==> src/rtl/udp_tx_arbiter_pkg.sv <==
// Shared types and widths for the UDP transmit arbiter and its round-robin picker.
package udp_tx_arbiter_pkg;
   localparam int IP_W            = 32;
   localparam int PORT_W          = 16;
   localparam int DATA_W          = 8;
   localparam int UDP_ARB_MAX_REQ = 8;
   localparam int GRANT_W         = 3;

   typedef enum logic [1:0] {
      IDLE    = 2'd0,
      HDR     = 2'd1,
      PAYLOAD = 2'd2
`ifdef UDP_TX_ARB_TIMEOUT_EN
      , ABORT = 2'd3
`endif
   } udp_arb_state_t;

   typedef struct packed {
      logic [IP_W-1:0]   ip_dest_ip;
      logic [PORT_W-1:0] udp_source_port;
      logic [PORT_W-1:0] udp_dest_port;
      logic [PORT_W-1:0] udp_length;
   } hdr_t;
endpackage

==> src/rtl/udp_tx_arbiter_rr_pick.sv <==
// Combinational round-robin finder: first set request bit searching upward from last_ptr+1, wrapping.
// Zero latency; no state, so no backpressure of its own.
module udp_tx_arbiter_rr_pick
   import udp_tx_arbiter_pkg::*;
#(
   parameter int N = 2
) (
   input  logic [N-1:0]       req,
   input  logic [GRANT_W-1:0] last_ptr,
   output logic [GRANT_W-1:0] idx,
   output logic               any
);

   // Candidate order is last+1, last+2, ... so the first hit wins; indices stay constant after unrolling.
   always_comb begin
      idx = last_ptr;
      any = 1'b0;
      for (int k = 1; k <= N; k++) begin
         for (int j = 0; j < N; j++) begin
            if (!any && req[j] && ((int'(last_ptr) + k) % N == j)) begin
               any = 1'b1;
               idx = GRANT_W'(j);
            end
         end
      end
   end

endmodule

==> src/rtl/udp_tx_arbiter.sv <==
// Packet-granular round-robin arbiter onto one UDP tx port: header 1 cycle after request, payload pass-through with no added latency.
// Ready from the MAC is steered only to the granted source; optional stall watchdog under UDP_TX_ARB_TIMEOUT_EN.
module udp_tx_arbiter
   import udp_tx_arbiter_pkg::*;
#(
   parameter int NUM_REQ        = 2,
   parameter int TIMEOUT_CYCLES = 4096
) (
   input  logic                      clk,
   input  logic                      rst,
   input  logic [NUM_REQ-1:0]        req_hdr_valid,
   output logic [NUM_REQ-1:0]        req_hdr_ready,
   input  logic [IP_W*NUM_REQ-1:0]   req_ip_dest_ip,
   input  logic [PORT_W*NUM_REQ-1:0] req_udp_source_port,
   input  logic [PORT_W*NUM_REQ-1:0] req_udp_dest_port,
   input  logic [PORT_W*NUM_REQ-1:0] req_udp_length,
   input  logic [DATA_W*NUM_REQ-1:0] req_payload_tdata,
   input  logic [NUM_REQ-1:0]        req_payload_tvalid,
   input  logic [NUM_REQ-1:0]        req_payload_tlast,
   input  logic [NUM_REQ-1:0]        req_payload_tuser,
   output logic [NUM_REQ-1:0]        req_payload_tready,
   output logic                      out_udp_hdr_valid,
   input  logic                      out_udp_hdr_ready,
   output logic [IP_W-1:0]           out_ip_dest_ip,
   output logic [PORT_W-1:0]         out_udp_source_port,
   output logic [PORT_W-1:0]         out_udp_dest_port,
   output logic [PORT_W-1:0]         out_udp_length,
   output logic [DATA_W-1:0]         out_payload_tdata,
   output logic                      out_payload_tvalid,
   output logic                      out_payload_tlast,
   output logic                      out_payload_tuser,
   input  logic                      out_payload_tready,
   output logic [GRANT_W-1:0]        grant_id,
   output logic                      busy,
   output logic [15:0]               abort_count
);

   localparam logic [GRANT_W-1:0] LAST_RST = GRANT_W'(NUM_REQ - 1);

   udp_arb_state_t     state_q, state_d;
   logic [GRANT_W-1:0] grant_q, grant_d;
   logic [GRANT_W-1:0] last_q, last_d;
   logic [GRANT_W-1:0] pick_idx;
   logic               pick_any;

   hdr_t               sel_hdr;
   logic               sel_hdr_vld;
   logic [DATA_W-1:0]  sel_tdata;
   logic               sel_tvalid, sel_tlast, sel_tuser;
   logic               hdr_hs, beat_hs;

   udp_tx_arbiter_rr_pick #(.N(NUM_REQ)) u_rr_pick (
      .req      (req_hdr_valid),
      .last_ptr (last_q),
      .idx      (pick_idx),
      .any      (pick_any)
   );

   always_comb begin
      sel_hdr     = '0;
      sel_hdr_vld = 1'b0;
      sel_tdata   = '0;
      sel_tvalid  = 1'b0;
      sel_tlast   = 1'b0;
      sel_tuser   = 1'b0;
      for (int i = 0; i < NUM_REQ; i++) begin
         if (grant_q == GRANT_W'(i)) begin
            sel_hdr_vld             = req_hdr_valid[i];
            sel_hdr.ip_dest_ip      = req_ip_dest_ip[IP_W*i +: IP_W];
            sel_hdr.udp_source_port = req_udp_source_port[PORT_W*i +: PORT_W];
            sel_hdr.udp_dest_port   = req_udp_dest_port[PORT_W*i +: PORT_W];
            sel_hdr.udp_length      = req_udp_length[PORT_W*i +: PORT_W];
            sel_tdata               = req_payload_tdata[DATA_W*i +: DATA_W];
            sel_tvalid              = req_payload_tvalid[i];
            sel_tlast               = req_payload_tlast[i];
            sel_tuser               = req_payload_tuser[i];
         end
      end
   end

   assign hdr_hs  = (state_q == HDR) && sel_hdr_vld && out_udp_hdr_ready;
   assign beat_hs = (state_q == PAYLOAD) && sel_tvalid && out_payload_tready;

   // Outputs decode from registered state only, so an async reset zeroes them immediately.
   always_comb begin
      out_udp_hdr_valid   = 1'b0;
      out_ip_dest_ip      = '0;
      out_udp_source_port = '0;
      out_udp_dest_port   = '0;
      out_udp_length      = '0;
      out_payload_tdata   = '0;
      out_payload_tvalid  = 1'b0;
      out_payload_tlast   = 1'b0;
      out_payload_tuser   = 1'b0;
      req_hdr_ready       = '0;
      req_payload_tready  = '0;
      case (state_q)
         HDR: begin
            out_udp_hdr_valid   = sel_hdr_vld;
            out_ip_dest_ip      = sel_hdr.ip_dest_ip;
            out_udp_source_port = sel_hdr.udp_source_port;
            out_udp_dest_port   = sel_hdr.udp_dest_port;
            out_udp_length      = sel_hdr.udp_length;
            for (int i = 0; i < NUM_REQ; i++)
               req_hdr_ready[i] = (grant_q == GRANT_W'(i)) && out_udp_hdr_ready;
         end
         PAYLOAD: begin
            out_payload_tdata  = sel_tdata;
            out_payload_tvalid = sel_tvalid;
            out_payload_tlast  = sel_tlast;
            out_payload_tuser  = sel_tuser;
            for (int i = 0; i < NUM_REQ; i++)
               req_payload_tready[i] = (grant_q == GRANT_W'(i)) && out_payload_tready;
         end
`ifdef UDP_TX_ARB_TIMEOUT_EN
         ABORT: begin
            out_payload_tvalid = 1'b1;
            out_payload_tlast  = 1'b1;
            out_payload_tuser  = 1'b1;
         end
`endif
         default: ;
      endcase
   end

`ifdef UDP_TX_ARB_TIMEOUT_EN
   localparam int CNT_W = $clog2(TIMEOUT_CYCLES + 1);

   logic [CNT_W-1:0] stall_q, stall_d;
   logic [15:0]      abort_cnt_q, abort_cnt_d;
   logic             stall_expire;

   // Only cycles with no valid from the source count; a valid beat held off by the MAC does not.
   assign stall_expire = (state_q == PAYLOAD) && !sel_tvalid &&
                         (stall_q == CNT_W'(TIMEOUT_CYCLES - 1));

   always_comb begin
      stall_d     = '0;
      abort_cnt_d = abort_cnt_q;
      if (state_q == PAYLOAD && !beat_hs)
         stall_d = sel_tvalid ? stall_q : stall_q + 1'b1;
      if (state_q == ABORT && out_payload_tready && abort_cnt_q != 16'hFFFF)
         abort_cnt_d = abort_cnt_q + 16'd1;
   end

   always_ff @(posedge clk or posedge rst) begin
      if (rst) begin
         stall_q     <= '0;
         abort_cnt_q <= '0;
      end else begin
         stall_q     <= stall_d;
         abort_cnt_q <= abort_cnt_d;
      end
   end

   assign abort_count = abort_cnt_q;
`else
   logic unused_timeout;
   assign unused_timeout = ^32'(TIMEOUT_CYCLES);
   assign abort_count    = '0;
`endif

   always_comb begin
      state_d = state_q;
      grant_d = grant_q;
      last_d  = last_q;
      case (state_q)
         IDLE: begin
            if (pick_any) begin
               grant_d = pick_idx;
               state_d = HDR;
            end
         end
         HDR: begin
            if (hdr_hs)
               state_d = PAYLOAD;
         end
         PAYLOAD: begin
            if (beat_hs && sel_tlast) begin
               last_d  = grant_q;
               state_d = IDLE;
            end
`ifdef UDP_TX_ARB_TIMEOUT_EN
            else if (stall_expire)
               state_d = ABORT;
`endif
         end
`ifdef UDP_TX_ARB_TIMEOUT_EN
         ABORT: begin
            if (out_payload_tready) begin
               last_d  = grant_q;
               state_d = IDLE;
            end
         end
`endif
         default: state_d = IDLE;
      endcase
   end

   always_ff @(posedge clk or posedge rst) begin
      if (rst) begin
         state_q <= IDLE;
         grant_q <= '0;
         last_q  <= LAST_RST;
      end else begin
         state_q <= state_d;
         grant_q <= grant_d;
         last_q  <= last_d;
      end
   end

   assign grant_id = grant_q;
   assign busy     = (state_q != IDLE);

endmodule

==> config.mk <==
export PLATFORM = asap7
export DESIGN_NAME = udp_tx_arbiter
export DESIGN_NICKNAME = d
export VERILOG_FILES = /design/src/rtl/udp_tx_arbiter_pkg.sv /design/src/rtl/udp_tx_arbiter_rr_pick.sv /design/src/rtl/udp_tx_arbiter.sv
export SDC_FILE = /design/constraint.sdc
export NUM_CORES = 1
export LEC_CHECK = 0
export BUFFER_PORTS_ARGS = -buffer_cell BUFx3_ASAP7_75t_R
export CORE_MARGIN = 1.5
export CORE_UTILIZATION = 37
export CORNER = BC
export CTS_CLUSTER_SIZE = 25
export DETAILED_ROUTE_END_ITERATION = 6
export MAX_ROUTING_LAYER = M5
export PLACE_DENSITY = 0.86
export SETUP_SLACK_MARGIN = 40.0
export SKIP_LAST_GASP = 1
export SLEW_MARGIN = 20
export SYNTH_ARGS = -nofsm -noshare
export SYNTH_HDL_FRONTEND = slang
export SYNTH_SLANG_ARGS = --single-unit
export TNS_END_PERCENT = 5
==> constraint.sdc <==
# times in ps, capacitances in fF
create_clock -name clk -period 200 [get_ports clk]
set_clock_uncertainty 10 [all_clocks]
set_input_delay 20 -clock clk [delete_from_list [all_inputs] [get_ports clk]]
set_output_delay 20 -clock clk [all_outputs]
set_load 1 [all_outputs]
Word-level counts from Yosys, hierarchy flattened
Cells that the tools add are included.

word-level totals
  output and inout bits = 116
  register bits after elaboration = 8
  word-level logic and storage cells = 77

operators by class
  bitwise logic cells = 2
  add/subtract/negate cells = 2
  reduce and logical (&&, ||, !) cells = 27
  multiplexer cells = 35
  equal/unequal tests = 8

operator list
  cell                   number
  $mux W80               2
  $logic_not A32 Y1      2
  $mux W16               3
  $mux W32               1
  $mux W8                3
  $logic_and A1 B1 Y1    16
  $mux W1                16
  $mux W3                4
  $mux W2                5
  $eq A2 B2 Y1 const B   3
  $pmux W2 S3            1
  $ne A2 B2 Y1 const B   2
  $reduce_and A2 Y1      2
  $eq A3 B1 Y1 const B   1
  $logic_not A1 Y1       3
  $logic_not A3 Y1       1
  $reduce_and A3 Y1      1
  $add A1 B1 Y1 const B  2
  $and A1 B1 Y1 const A  2
  $eq A2 B1 Y1 const B   1
  $logic_not A2 Y1       1
  $ne A2 B1 Y1 const B   1
  $reduce_bool A2 Y1     1

Logic depth before layout (Yosys ltp)
Gate-level depths: netlist (run 1).

  word-level depth = 19
  gate-level depth with buffers = 5
  mapped depth without buffers = 4

Hierarchy
Synthesis (run 1) repeated with hierarchy kept, for this count alone.

unflattened totals
  cells, all modules = 291
  area, all modules = 32.091 um^2

modules (own cells, without submodules)
  module                  sequential area each (um^2)  area each (um^2)  cells an instance  instances
  udp_tx_arbiter          3.033                        31.347            284                1
  udp_tx_arbiter_rr_pick  0.000                        0.744             7                  1

Least setup slack after synthesis (run 1)
Ideal clock, no wire load.

  path type = flip-flop to output port
  start = register grant_q[0], in the netlist grant_id[0]
  end = output port out_udp_length[11]
  slack = 19.0 ps
  cell stages (with the launch flop) = 6
  data required time = 170.0 ps
  arrival = 151.0 ps
  cells stage by stage = DFFASRHQNx1 INVx5 AND3x4 BUFx6f AO22x1 AND2x4

on the way
  longest elaborated chain between the ends = 4
  elaborated cells on any way between the ends = 5
  classes of those cells = eq/ne: 1; mux: 3; reduce/logical: 1

RTL lines
  item                    RTL line               RTL
  start, declared         udp_tx_arbiter.sv:41   logic [GRANT_W-1:0] grant_q, grant_d;
  start signal, assigned  udp_tx_arbiter.sv:207  grant_q <= grant_d;
  $logic_not A3 Y1        udp_tx_arbiter.sv:67   if (grant_q == GRANT_W'(i)) begin
  $mux W80                udp_tx_arbiter.sv:67
  $mux W80 (*)            udp_tx_arbiter.sv:67
  $mux W16 (*)            udp_tx_arbiter.sv:97   case (state_q)
  end, declared           udp_tx_arbiter.sv:27   output logic [PORT_W-1:0] out_udp_length,

Every way passes the cells marked *; elsewhere a longest branch is shown, timed or not.

Final worst setup path (run 1)
  start = register grant_q[0], in the netlist grant_id[0]
  end = output port out_udp_length[2]

Same word-level chain as after synthesis.

==> impl_results.md, run 1 <==
* Outcome: complete, but fails checks
* Failing checks: setup timing
* Inst Count DP at 620
* Routed WL at 1.62 mm
* Drt pass-1 iters at 4
* Clk buf depth at 2
* Antenna cells at 0
* Hpwl dp at roughly 1.4 mm
* Max_slew headroom at 80.3%
* Max-cap violations at 0
* Post-Syn Area at 33.8 um2
* RSZ-0062 raised after global routing: true
* Design area at 62.6 um2
* Number of CTS-inserted buffers at 3
* Filler instances at roughly 470
* Critical Path RT at 170 ps
* Worst vdd ir at 0.0133 V
* Row count at 34
* Placed cell area at 60.0 um2
* Post-route worst setup slack at -23.4 ps
* Most common cell after layout, fill and taps aside: BUFx3
* Starting density of the core at between 30% and 40%
* Most frequent cells in the layout: BUFx3 (303), AO22x2 (59), AND2x4 (59)
* Setup violators final at 95
* Synth area leader: AND2x4
* Post-synthesis cell type count at 26
* Nets at 759
* Grt total ovfl at 0
* Core footprint at roughly 87 um2
* Global-route wire length before repair at 2.38 mm
* Routed vias at 4208
* Largest fanout on the critical path at 16
* YS warnings at 1
* Seq/Total Area, Yosys at 6.74%
* Max-slew violations at 0
* Post-Route Utilization at 71.7%
* Kind of critical path: register to output port
* Routed WL per cell at 2.54 um
* Clock Latency Late Sink at 26 ps
* H-tree depth at 1
* Leak at between 40 and 50 nW
* Worst Setup End Kind: output port
* Reg-to-reg endpoint: state_q[1]
* Syn avg cell area at 0.124 um2
* Vias per Instance at 6.61
* Die width at 12.6 um
* GRT Overall Usage at 15.4%
* Min cycle time layout at roughly 220 ps
* Worst Path Arrival at 193 ps
* Die Ht at around 13 um
* Final Hold Fails at 0
* Power Dens Cells at 42800 mW/mm2
* Pin count of the biggest net entering global routing at 30
* #FFs+latches synth at 6
* TritonCTS clock tree: built
* Top-Level Pins at approximately 300
* Starting DRC count in detailed routing at 23
* Sink Count at 6
* Post-route insts no fill at 637
* Hold Crit Class: input port to asynchronous set/reset pin
* Root buf cell: BUFx2
* Die area at 158 um2
* Fmax achieved at 4480 MHz
* Reg2reg start: grant_id[0]
* Share of cells above drive strength 1 at 84.9%
* Mapped Cells at between 200 and 300
* Fin Setup TNS at -1830 ps
* Vias in the first global route at 4092
* Post-synth top area share at roughly 25%
* R2R depth at 6
* Clock-pin slew on the worst setup and hold paths at 9 ps
* Critical Path Source Type: register
* Residual DRC at 0
* Power after layout at around 2.7 mW
* Flop-to-flop setup slack at 23 ps
* PortBufs at 287
* Synthesis-to-finish area growth at 85.4%
* Final worst path period share at 112%
* Synth top area cells: AND2x4 (25%), AO22x1 (22%), AO22x2 (14%), AND2x2 (9.6%), DFFASRHQNx1 (6.7%)
* Gpl congestion at roughly 0.64
* Final ANT Viol Nets at 0
* Worst Max-Slew Pin Slew at 63.1 ps
==> stage by stage <==
step	hold slack, ps	setup WS, ps
2_1_floorplan	7.56	21.1
3_3_place_gp	17.8	4.85
3_5_place_dp	17.9	2.19
4_1_cts	0.238	-20.6
5_1_grt	0.523	-28.3
6_report	0.336	-23.4
==> where the power goes <==
group / switching [mW] / internal [mW] / leakage [nW] / total, mW
registers: 0.0128 / 0.0616 / 0.675 / 0.0743
clock network: 0.0154 / 0.0199 / 0.130 / 0.0353
logic: 0.967 / 1.60 / 44.7 / 2.57
total: 0.995 / 1.68 / 45.5 / 2.68
==> logic make-up (layout without fill, tap and decap cells) <==
logic type | Yosys count | after routing | share of synthesized area [%]
buffers and inverters | 53 | 328 | 13.3
AOI/OAI and AO/OA | 97 | 97 | 38.7
DFF | 6 | 6 | 6.74
and+or+nand+nor | 114 | 116 | 40.9
other | 2 | 22 | 0.259
==> worst max path at each step <==
stage                      from                     end  slack, ps  depth (start not counted)
finish              grant_id[0]       out_udp_length[2]        -23                          7
global route        grant_id[0]       out_udp_length[2]        -28                          7
CTS                 grant_id[0]       out_udp_length[2]        -21                          7
detailed placement  grant_id[0]       out_udp_length[2]          2                          6
global placement    grant_id[0]  out_udp_source_port[3]          5                          6
floorplan           grant_id[0]   out_udp_dest_port[10]         21                          5
==> cells in the mapped netlist <==
library cell,instances
AOI21x1,1
BUFx5,1
INVx5,1
AND2x2,37
NAND2x1,1
AND4x2,1
NOR2x1,4
AND2x4,59
BUFx2,30
AO21x1,4
AO32x1,1
AND5x1,1
AO22x2,32
TIELOx1,1
BUFx6f,9
AND4x1,2
AO22x1,57
BUFx3,6
NAND3x1,1
INVx1,6
DFFASRHQNx1,6
AND3x4,2
AOI221x1,1
AND3x1,6
OA22x2,1
TIEHIx1,1
==> layout make-up <==
| cell class | count | area (um2) | area share [%] |
|---|---|---|---|
| well taps | 68 | 1.98 | 3.17 |
| flip-flops and latches | 6 | 2.27 | 3.63 |
| tie cells | 22 | 0.962 | 1.54 |
| clock buffers | 3 | 0.219 | 0.349 |
| multi-input cells | 213 | 27.6 | 44.1 |
| inverters | 7 | 0.365 | 0.582 |
| repair buffers | 318 | 29.2 | 46.6 |
==> worst max-delay path, stage by stage, from the launching register on <==
cell	delay, ps
DFFASRHQNx1	43
BUFx3	20
INVx5	8
AND3x4	28
BUFx12f	19
AO22x1	19
AND2x2	15
BUFx3	12
==> state kept, by name, summed over array words and instances, names as in the netlist <==
signal and count:
last_q 1, state_q 2, grant_id 3
==> routing by layer <==
layer	wire [um]	share of wire, %	up-vias	track usage (%)
M1	-	-	1546	-
M2	497	31	2001	23.0
M3	661	41	481	21.6
M4	256	16	180	6.29
M5	202	12	0	7.50
M6	0	0	0	-
M7	0	0	-	-
==> what timing repair did <==
item                                    in CTS  in global routing
hold buffers                                 2                  0
pin swaps                                    1                  1
cloned                                       5                  0
setup buffers                                7                  0
hold endpoints to repair                     7                  0
endpoints found under the setup margin      99                101
gates resized for setup                     18                  1
Note: power is estimated with default switching activity, not from simulation.
==> run 2, diff against run 1 <==
Settings changed: ABC_AREA set to 1.
==> run 2 against run 1 <==
  * The run still ends with setup timing unresolved
  * Sequential power fell by 1%
  * Global-route usage is 0.69 points lower
  * Routed wire length down 1.5%
  * Hold slack better by 1.5 ps
==> impl_results.md, run 2 <==
* Max_slew headroom at 86.4% (was 80.3%)
* Top delay family on crit path: simple AND/OR/NAND/NOR gates (was buffers and inverters)
* Antenna cells at 0 (unchanged)
* Synthesis-to-finish area growth at 84.7% (was 85.4%)
* Max-slew violations at 0 (unchanged)
* Pin count of the biggest net entering global routing at 44 (was 30)
* Final Hold Fails at 0 (unchanged)
* Ys flop type: DFFASRHQNx1 (unchanged)
* Worst Setup End Kind: output port (unchanged)
* Grt total ovfl at 0 (unchanged)
* Hold Crit Class: input port to asynchronous set/reset pin (unchanged)
* Seq/Total Area, Yosys at 6.84% (was 6.74%)
* Most common cell after layout, fill and taps aside: BUFx3 (unchanged)
* Max-cap violations at 0 (unchanged)
* Critical Path Source Type: register (unchanged)
* Kind of critical path: register to output port (unchanged)
* Routed WL per cell at 2.45 um (was 2.54 um)
* Synth area leader: AO22x1 (was AND2x4)
* Fin Setup TNS at -2443 ps (was -1830 ps)
* Starting density of the core at 38.3% (was 38.7%)
* Worst Path Arrival at 200 ps (was 193 ps)
* Min cycle time layout at 230 ps (was 223 ps)
* Clock Latency Late Sink at 26 ps (about the same)
* Clk buf depth at 2 (unchanged)
* Design area at 61.4 um2 (was 62.6 um2)
* Top-Level Pins at 304 (unchanged)
* Share of cells above drive strength 1 at 82.3% (was 84.9%)
* Drt pass-1 iters at 2 (was 4)
* Syn avg cell area at 0.116 um2 (was 0.124 um2)
* Post-Syn Area at 33.3 um2 (was 33.8 um2)
* Mapped Cells at 287 (was 272)
* Nets at 771 (was 759)
* Leak at 42.6 nW (was 45.5 nW)
* Post-synth top area share at 27.2% (was 25.5%)
* Compound-Gate Fraction of Synth Area at 39.5% (was 38.7%)
* Power after layout at 2.35 mW (was 2.68 mW)
* Placed cell area at 58.5 um2 (was 60.0 um2)
* Row count at 34 (unchanged)
* Synth top area cells: AO22x1 (27%), AND2x2 (17%), AND2x4 (12%), AO22x2 (8.8%), DFFASRHQNx1 (6.8%) (was AND2x4 (25%), AO22x1 (22%), AO22x2 (14%), AND2x2 (9.6%), DFFASRHQNx1 (6.7%))
* Commonest cells in the netlist: AO22x1 (69), AND2x2 (66), AND2x4 (28), BUFx2 (24), AO22x2 (20) (was AND2x4 (59), AO22x1 (57), AND2x2 (37), AO22x2 (32), BUFx2 (30))
* Largest fanout on the critical path at 10 (was 16)
* Largest family of logic cells by synthesized area: compound AO/OA/AOI/OAI gates (was simple AND/OR/NAND/NOR gates)
* Core footprint at 86.8 um2 (was 87.2 um2)
* Highest cell delay on the worst timing path at 48 ps (was 43 ps)
* Power Dens Cells at 38300 mW/mm2 (was 42800 mW/mm2)
* Die width at 12.5 um (was 12.6 um)
* Routed vias at 4156 (was 4208)
* Failing checks: setup timing (unchanged)
* Residual DRC at 0 (unchanged)
* Post-route worst setup slack at -29.9 ps (was -23.4 ps)
* Vias per Instance at 6.40 (was 6.61)
* Setup violators final at 93 (was 95)
* H-tree depth at 1 (unchanged)
* Post-synthesis async set-or-reset flop share at 100% (unchanged)
* Worst Path Buf+Inv at 3 (was 4)
* RSZ-0062 raised after global routing: true (unchanged)
* Crit-path cells: NAND2x2, NOR2x2, BUFx6f, BUFx4f, AO22x2, AND2x4, BUFx3 (was BUFx3, INVx5, AND3x4, BUFx12f, AO22x1, AND2x2, BUFx3)
* Dpl ws at -0.301 ps (was 2.19 ps)
* CP max-delay cell: DFFASRHQNx1 (unchanged)
* Outcome: complete, but fails checks (unchanged)
* Hpwl dp at 1.38 mm (was 1.37 mm)
* Most frequent cells in the layout: BUFx3 (301), AND2x2 (66), AO22x2 (56) (was BUFx3 (303), AO22x2 (59), AND2x4 (59))
* XOR/XNOR share of the synthesized area at 0% (unchanged)
* Adder-Cell Fraction of Synth Area at 0% (unchanged)
* PortBufs at 287 (unchanged)
* TritonCTS clock tree: built (unchanged)
* Die Ht at 12.5 um (was 12.6 um)
* Final worst path period share at 115% (was 112%)
* Post-synthesis cell type count at 28 (was 26)
* Area share of and/or/nand/nor cells after synthesis at 37.7% (was 40.9%)
* Final ANT Viol Nets at 0 (unchanged)
* Fmax achieved at 4350 MHz (was 4480 MHz)
* Clock-pin slew on the worst setup and hold paths at 9 ps (about the same)
* Die area at 156 um2 (was 158 um2)
* Vias in the first global route at 3908 (was 4092)
* Sink Count at 6 (unchanged)
* Root buf cell: BUFx2 (unchanged)
* Worst Max-Slew Pin Slew at 43.5 ps (was 63.1 ps)
* GRT Overall Usage at 14.7% (was 15.4%)
* Most frequent cell after synthesis: AO22x1 (was AND2x4)
* Critical Path RT at 170 ps (about the same)
* Routed WL at 1.59 mm (was 1.62 mm)
* Starting DRC count in detailed routing at 141 (was 23)
* Gpl congestion at 0.624 (was 0.643)
* Global-route wire length before repair at 2.18 mm (was 2.38 mm)
* Number of CTS-inserted buffers at 3 (unchanged)
* YS warnings at 1 (unchanged)
* Max FFs per register at 3 (unchanged)
* Worst vdd ir at 0.0107 V (was 0.0133 V)
* #FFs+latches synth at 6 (unchanged)
-- run 2: cell types whose count changed in the layout (fill, tap and decap cells not counted), sizes merged, moves of 2 or more --
cell   previous run  this run
NAND2             1         8
OAI21             0         4
AND2             96        94
INV               7        15
AND3             10         3
NOR3              0         4
AO21              4         0
AND4              3         1
AOI21             1         4
NOR2              4         6
-- run 2: tightest hold or removal path: stages --
cell   delay (ps)
BUFx2          10
BUFx3          11
INVx1          17
-- run 2: report_power, final --
group | total (mW) | internal, mW | switching, mW
clock network | 0.0354 | 0.0199 | 0.0155
logic | 2.24 | 1.35 | 0.888
registers | 0.0733 | 0.0609 | 0.0124
total | 2.35 | 1.43 | 0.916
-- run 2: final cells by class --
cell class | instances | area (um2)
clock buffer | 3 | 0.219
fill | 486 | 25.3
inverter | 15 | 0.714
multi-input combinational | 217 | 26.2
sequential | 6 | 2.27
tap | 68 | 1.98
tie | 22 | 0.962
timing repair buffer | 318 | 29.0
-- run 2: kinds of logic (layout without fill, tap and decap cells) --
family	after synthesis	in the layout
DFF	6	6
and+or+nand+nor	118	118
other	2	22
AOI/OAI and AO/OA	99	99
buffers and inverters	62	336
-- run 2: final timing paths --
check / startpoint / to / slack [ps] / cells after the start
setup / recovery: grant_id[1] / out_payload_tdata[4] / -30 / 7
hold / removal: rst / state_q[0] / 2 / 3
setup reg to reg: grant_id[1] / state_q[1] / 14 / 8
hold reg to reg: last_q[0] / last_q[0] / 40 / 3
max in group asynchronous: rst / last_q[0] / 153 / 3
min in group clk: req_hdr_valid[1] / grant_id[0] / 2 / 2
-- run 2: repair_timing --
item,4_1_cts,5_1_grt
hold buffers,1,0
endpoints found under the hold margin,6,0
resized for setup,5,50
endpoints found under the setup margin,99,99
pin swaps,1,16
setup buffers,3,7
cloned,0,4
-- run 2: per-layer routing --
layer	vias to the layer above	global-route usage, %	wire, um
M1	1565	-	-
M2	1991	22.3	471
M3	420	20.6	643
M4	180	5.42	249
M5	0	7.48	228
M6	0	-	0
M7	-	-	0
-- run 2: metrics by stage --
| step | hold WS (ps) | instances | utilization (%) |
|---|---|---|---|
| after floorplan | 7.56 | 307 | - |
| after global placement | 17.8 | 631 | 67.4 |
| after detailed placement | 18.0 | 631 | 67.4 |
| after CTS | 1.91 | 638 | 68.4 |
| after global routing | 1.85 | 649 | 70.8 |
| final | 1.84 | 649 | 70.8 |
==> run 3, diff against run 2 <==
Settings changed: CELL_PAD_IN_SITES_DETAIL_PLACEMENT set to 0, CELL_PAD_IN_SITES_GLOBAL_PLACEMENT set to 1, CORE_UTILIZATION 37 to 24.
==> run 3 against run 2 <==
  * The run still ends with setup timing unresolved
  * Via count shrank 2.8%
  * Global-route usage shrank 4.6 points
  * Sequential power grew 8.2%
  * Routed wire length shrank 3.2%
  * Flip-flop and latch count is the same
  * Cell count grew 1.7%
  * Total power shrank 4.0%
  * Die area grew 40%
  * Worst setup slack lost 1.2 ps
  * Critical endpoint is now out_udp_dest_port[2]
  * Largest power group unchanged
  * Highest routed layer unchanged
==> impl_results.md, run 3 (synthesized netlist as in run 2, its figures left out) <==
* Outcome: complete, but fails checks (unchanged)
* Failing checks: setup timing (unchanged)
* Row count at 43 (was 34)
* GRT Overall Usage at 10.0% (was 14.7%)
* Gpl congestion at 0.664 (was 0.624)
* Vias per Instance at 6.12 (was 6.40)
* Inst Count DP at 647 (was 631)
* Most common cell after layout, fill and taps aside: BUFx3 (unchanged)
* Flop-to-flop setup slack at 12 ps (was 14 ps)
* Switch Pwr at 0.890 mW (was 0.916 mW)
* Post-route worst setup slack at -31.2 ps (was -29.9 ps)
* Starting DRC count in detailed routing at 33 (was 141)
* Residual DRC at 0 (unchanged)
* Clk pwr share at 2.2% (was 1.5%)
* Global-route wire length before repair at 2.15 mm (was 2.18 mm)
* H-tree depth at 1 (unchanged)
* Setup violators final at 95 (was 93)
* Synthesis-to-finish area growth at 83.3% (was 84.7%)
* Placed cell area at 58.7 um2 (was 58.5 um2)
* Filler instances at 710 (was 486)
* Routed WL per cell at 2.34 um (was 2.45 um)
* Die Ht at 14.8 um (was 12.5 um)
* TritonCTS clock tree: built (unchanged)
* Nets at 764 (was 771)
* Max-slew violations at 0 (unchanged)
* M3 wire length at 624 um (was 643 um)
* Min cycle time layout at 231 ps (was 230 ps)
* Drt pass-1 iters at 2 (unchanged)
* PortBufs at 287 (unchanged)
* Post-Route Utilization at 44.8% (was 70.8%)
* Critical Path RT at 170 ps (about the same)
* Final hold slack at 6.12 ps (was 1.84 ps)
* Antenna cells at 0 (unchanged)
* Kind of critical path: register to output port (unchanged)
* Routed WL at 1.54 mm (was 1.59 mm)
* Sequential share of power at 3.5% (was 3.1%)
* Critical Path Source Type: register (unchanged)
* Worst Path Arrival at 201 ps (was 200 ps)
* Core footprint at 136 um2 (was 86.8 um2)
* Max-cap violations at 0 (unchanged)
* Pin count of the biggest net entering global routing at 48 (was 44)
* M4 WL at 199 um (was 249 um)
* Number of CTS-inserted buffers at 3 (unchanged)
* Root buf cell: BUFx4 (was BUFx2)
* Clk buf depth at 2 (unchanged)
* Starting density of the core at 24.4% (was 38.3%)
* Worst vdd ir at 0.00923 V (was 0.0107 V)
* Leak at 41.5 nW (was 42.6 nW)
* Die area at 218 um2 (was 156 um2)
* Max FFs per register at 3 (unchanged)
* Share of cells above drive strength 1 at 80.5% (was 82.3%)
* Most frequent cells in the layout: BUFx3 (298), AND2x2 (66), AO22x2 (47) (was BUFx3 (301), AND2x2 (66), AO22x2 (56))
* Switching Share at 39.4% (was 39.0%)
* Fmax achieved at 4330 MHz (was 4350 MHz)
* Largest fanout on the critical path at 23 (was 10)
* Worst Max-Slew Pin Slew at 56.2 ps (was 43.5 ps)
* WL M2 at 478 um (was 471 um)
* Clock Latency Late Sink at 33 ps (was 26 ps)
* Final Hold Fails at 0 (unchanged)
* Pint at 1.37 mW (was 1.43 mW)
* Vias in the first global route at 4095 (was 3908)
* Grt total ovfl at 0 (unchanged)
* Worst Setup End Kind: output port (unchanged)
* Routed vias at 4039 (was 4156)
* Combinational Power Share at 94.2% (was 95.4%)
* Final ANT Viol Nets at 0 (unchanged)
* Hpwl dp at 1.32 mm (was 1.38 mm)
* Max_slew headroom at 82.4% (was 86.4%)
* Final worst path period share at 116% (was 115%)
* RSZ-0062 raised after global routing: true (unchanged)
* Clock-pin slew on the worst setup and hold paths at 8 ps (was 9 ps)
* Dpl ws at -0.962 ps (was -0.301 ps)
* Sink Count at 6 (unchanged)
* Hold Crit Class: input port to asynchronous set/reset pin (unchanged)
* Post-route insts no fill at 660 (was 649)
* Design area at 60.9 um2 (was 61.4 um2)
* Die width at 14.8 um (was 12.5 um)
* Top-Level Pins at 304 (unchanged)
* Power after layout at 2.26 mW (was 2.35 mW)
* Power Dens Cells at 37000 mW/mm2 (was 38300 mW/mm2)
* Fin Setup TNS at -2613 ps (was -2443 ps)
==> run 3: changes by cell type in the layout (fill, tap and decap cells not counted), sizes merged <==
cell / delta
BUF: -7
==> run 3: critical path: stages, from the launching register on <==
cell         delay [ps]
DFFASRHQNx1          47
NAND2x2              20
NOR2x2               22
BUFx6f               24
AO22x1               22
AND2x2               15
BUFx3                13
==> run 3: worst paths after layout <==
path | to | cells past startpoint | start
max | out_udp_dest_port[2] | 6 | grant_id[1]
min | grant_id[1] | 4 | rst
max reg2reg | state_q[1] | 7 | grant_id[0]
min reg2reg | last_q[0] | 3 | last_q[0]
max in group asynchronous | last_q[0] | 4 | rst
min in group clk | grant_id[0] | 3 | req_hdr_valid[1]
==> run 3: final cells by class <==
cell class	instances	area, um2	area share (%)
tap	86	2.51	4.11
tie	22	0.962	1.58
timing repair buffer	311	28.1	46.1
inverter	15	0.714	1.17
multi-input combinational	217	26.1	42.8
clock buffer	3	0.306	0.502
sequential	6	2.27	3.73
==> run 3: metal layers <==
layer | global-route usage [%] | part of all wire, %
M6 | - | 0
M5 | 5.59 | 16
M7 | - | 0
M4 | 4.01 | 13
M2 | 14.4 | 31
M3 | 14.2 | 40
==> run 3: what timing repair did <==
item	in CTS	in global routing
setup endpoints to repair	99	99
cloned	0	4
endpoints found under the hold margin	8	0
hold buffers	5	0
resized for setup	12	31
pin swaps	1	16
setup buffers	1	0
==> run 3: power groups by stage <==
stage	combinational [mW]	sequential, mW	clock [mW]
global placement	1.99	0.0826	0
detailed placement	2.00	0.0833	0
global route	2.22	0.0805	0.0522
finish	2.13	0.0793	0.0506
floorplan	1.40	0.0737	0
CTS	2.05	0.0795	0.0508
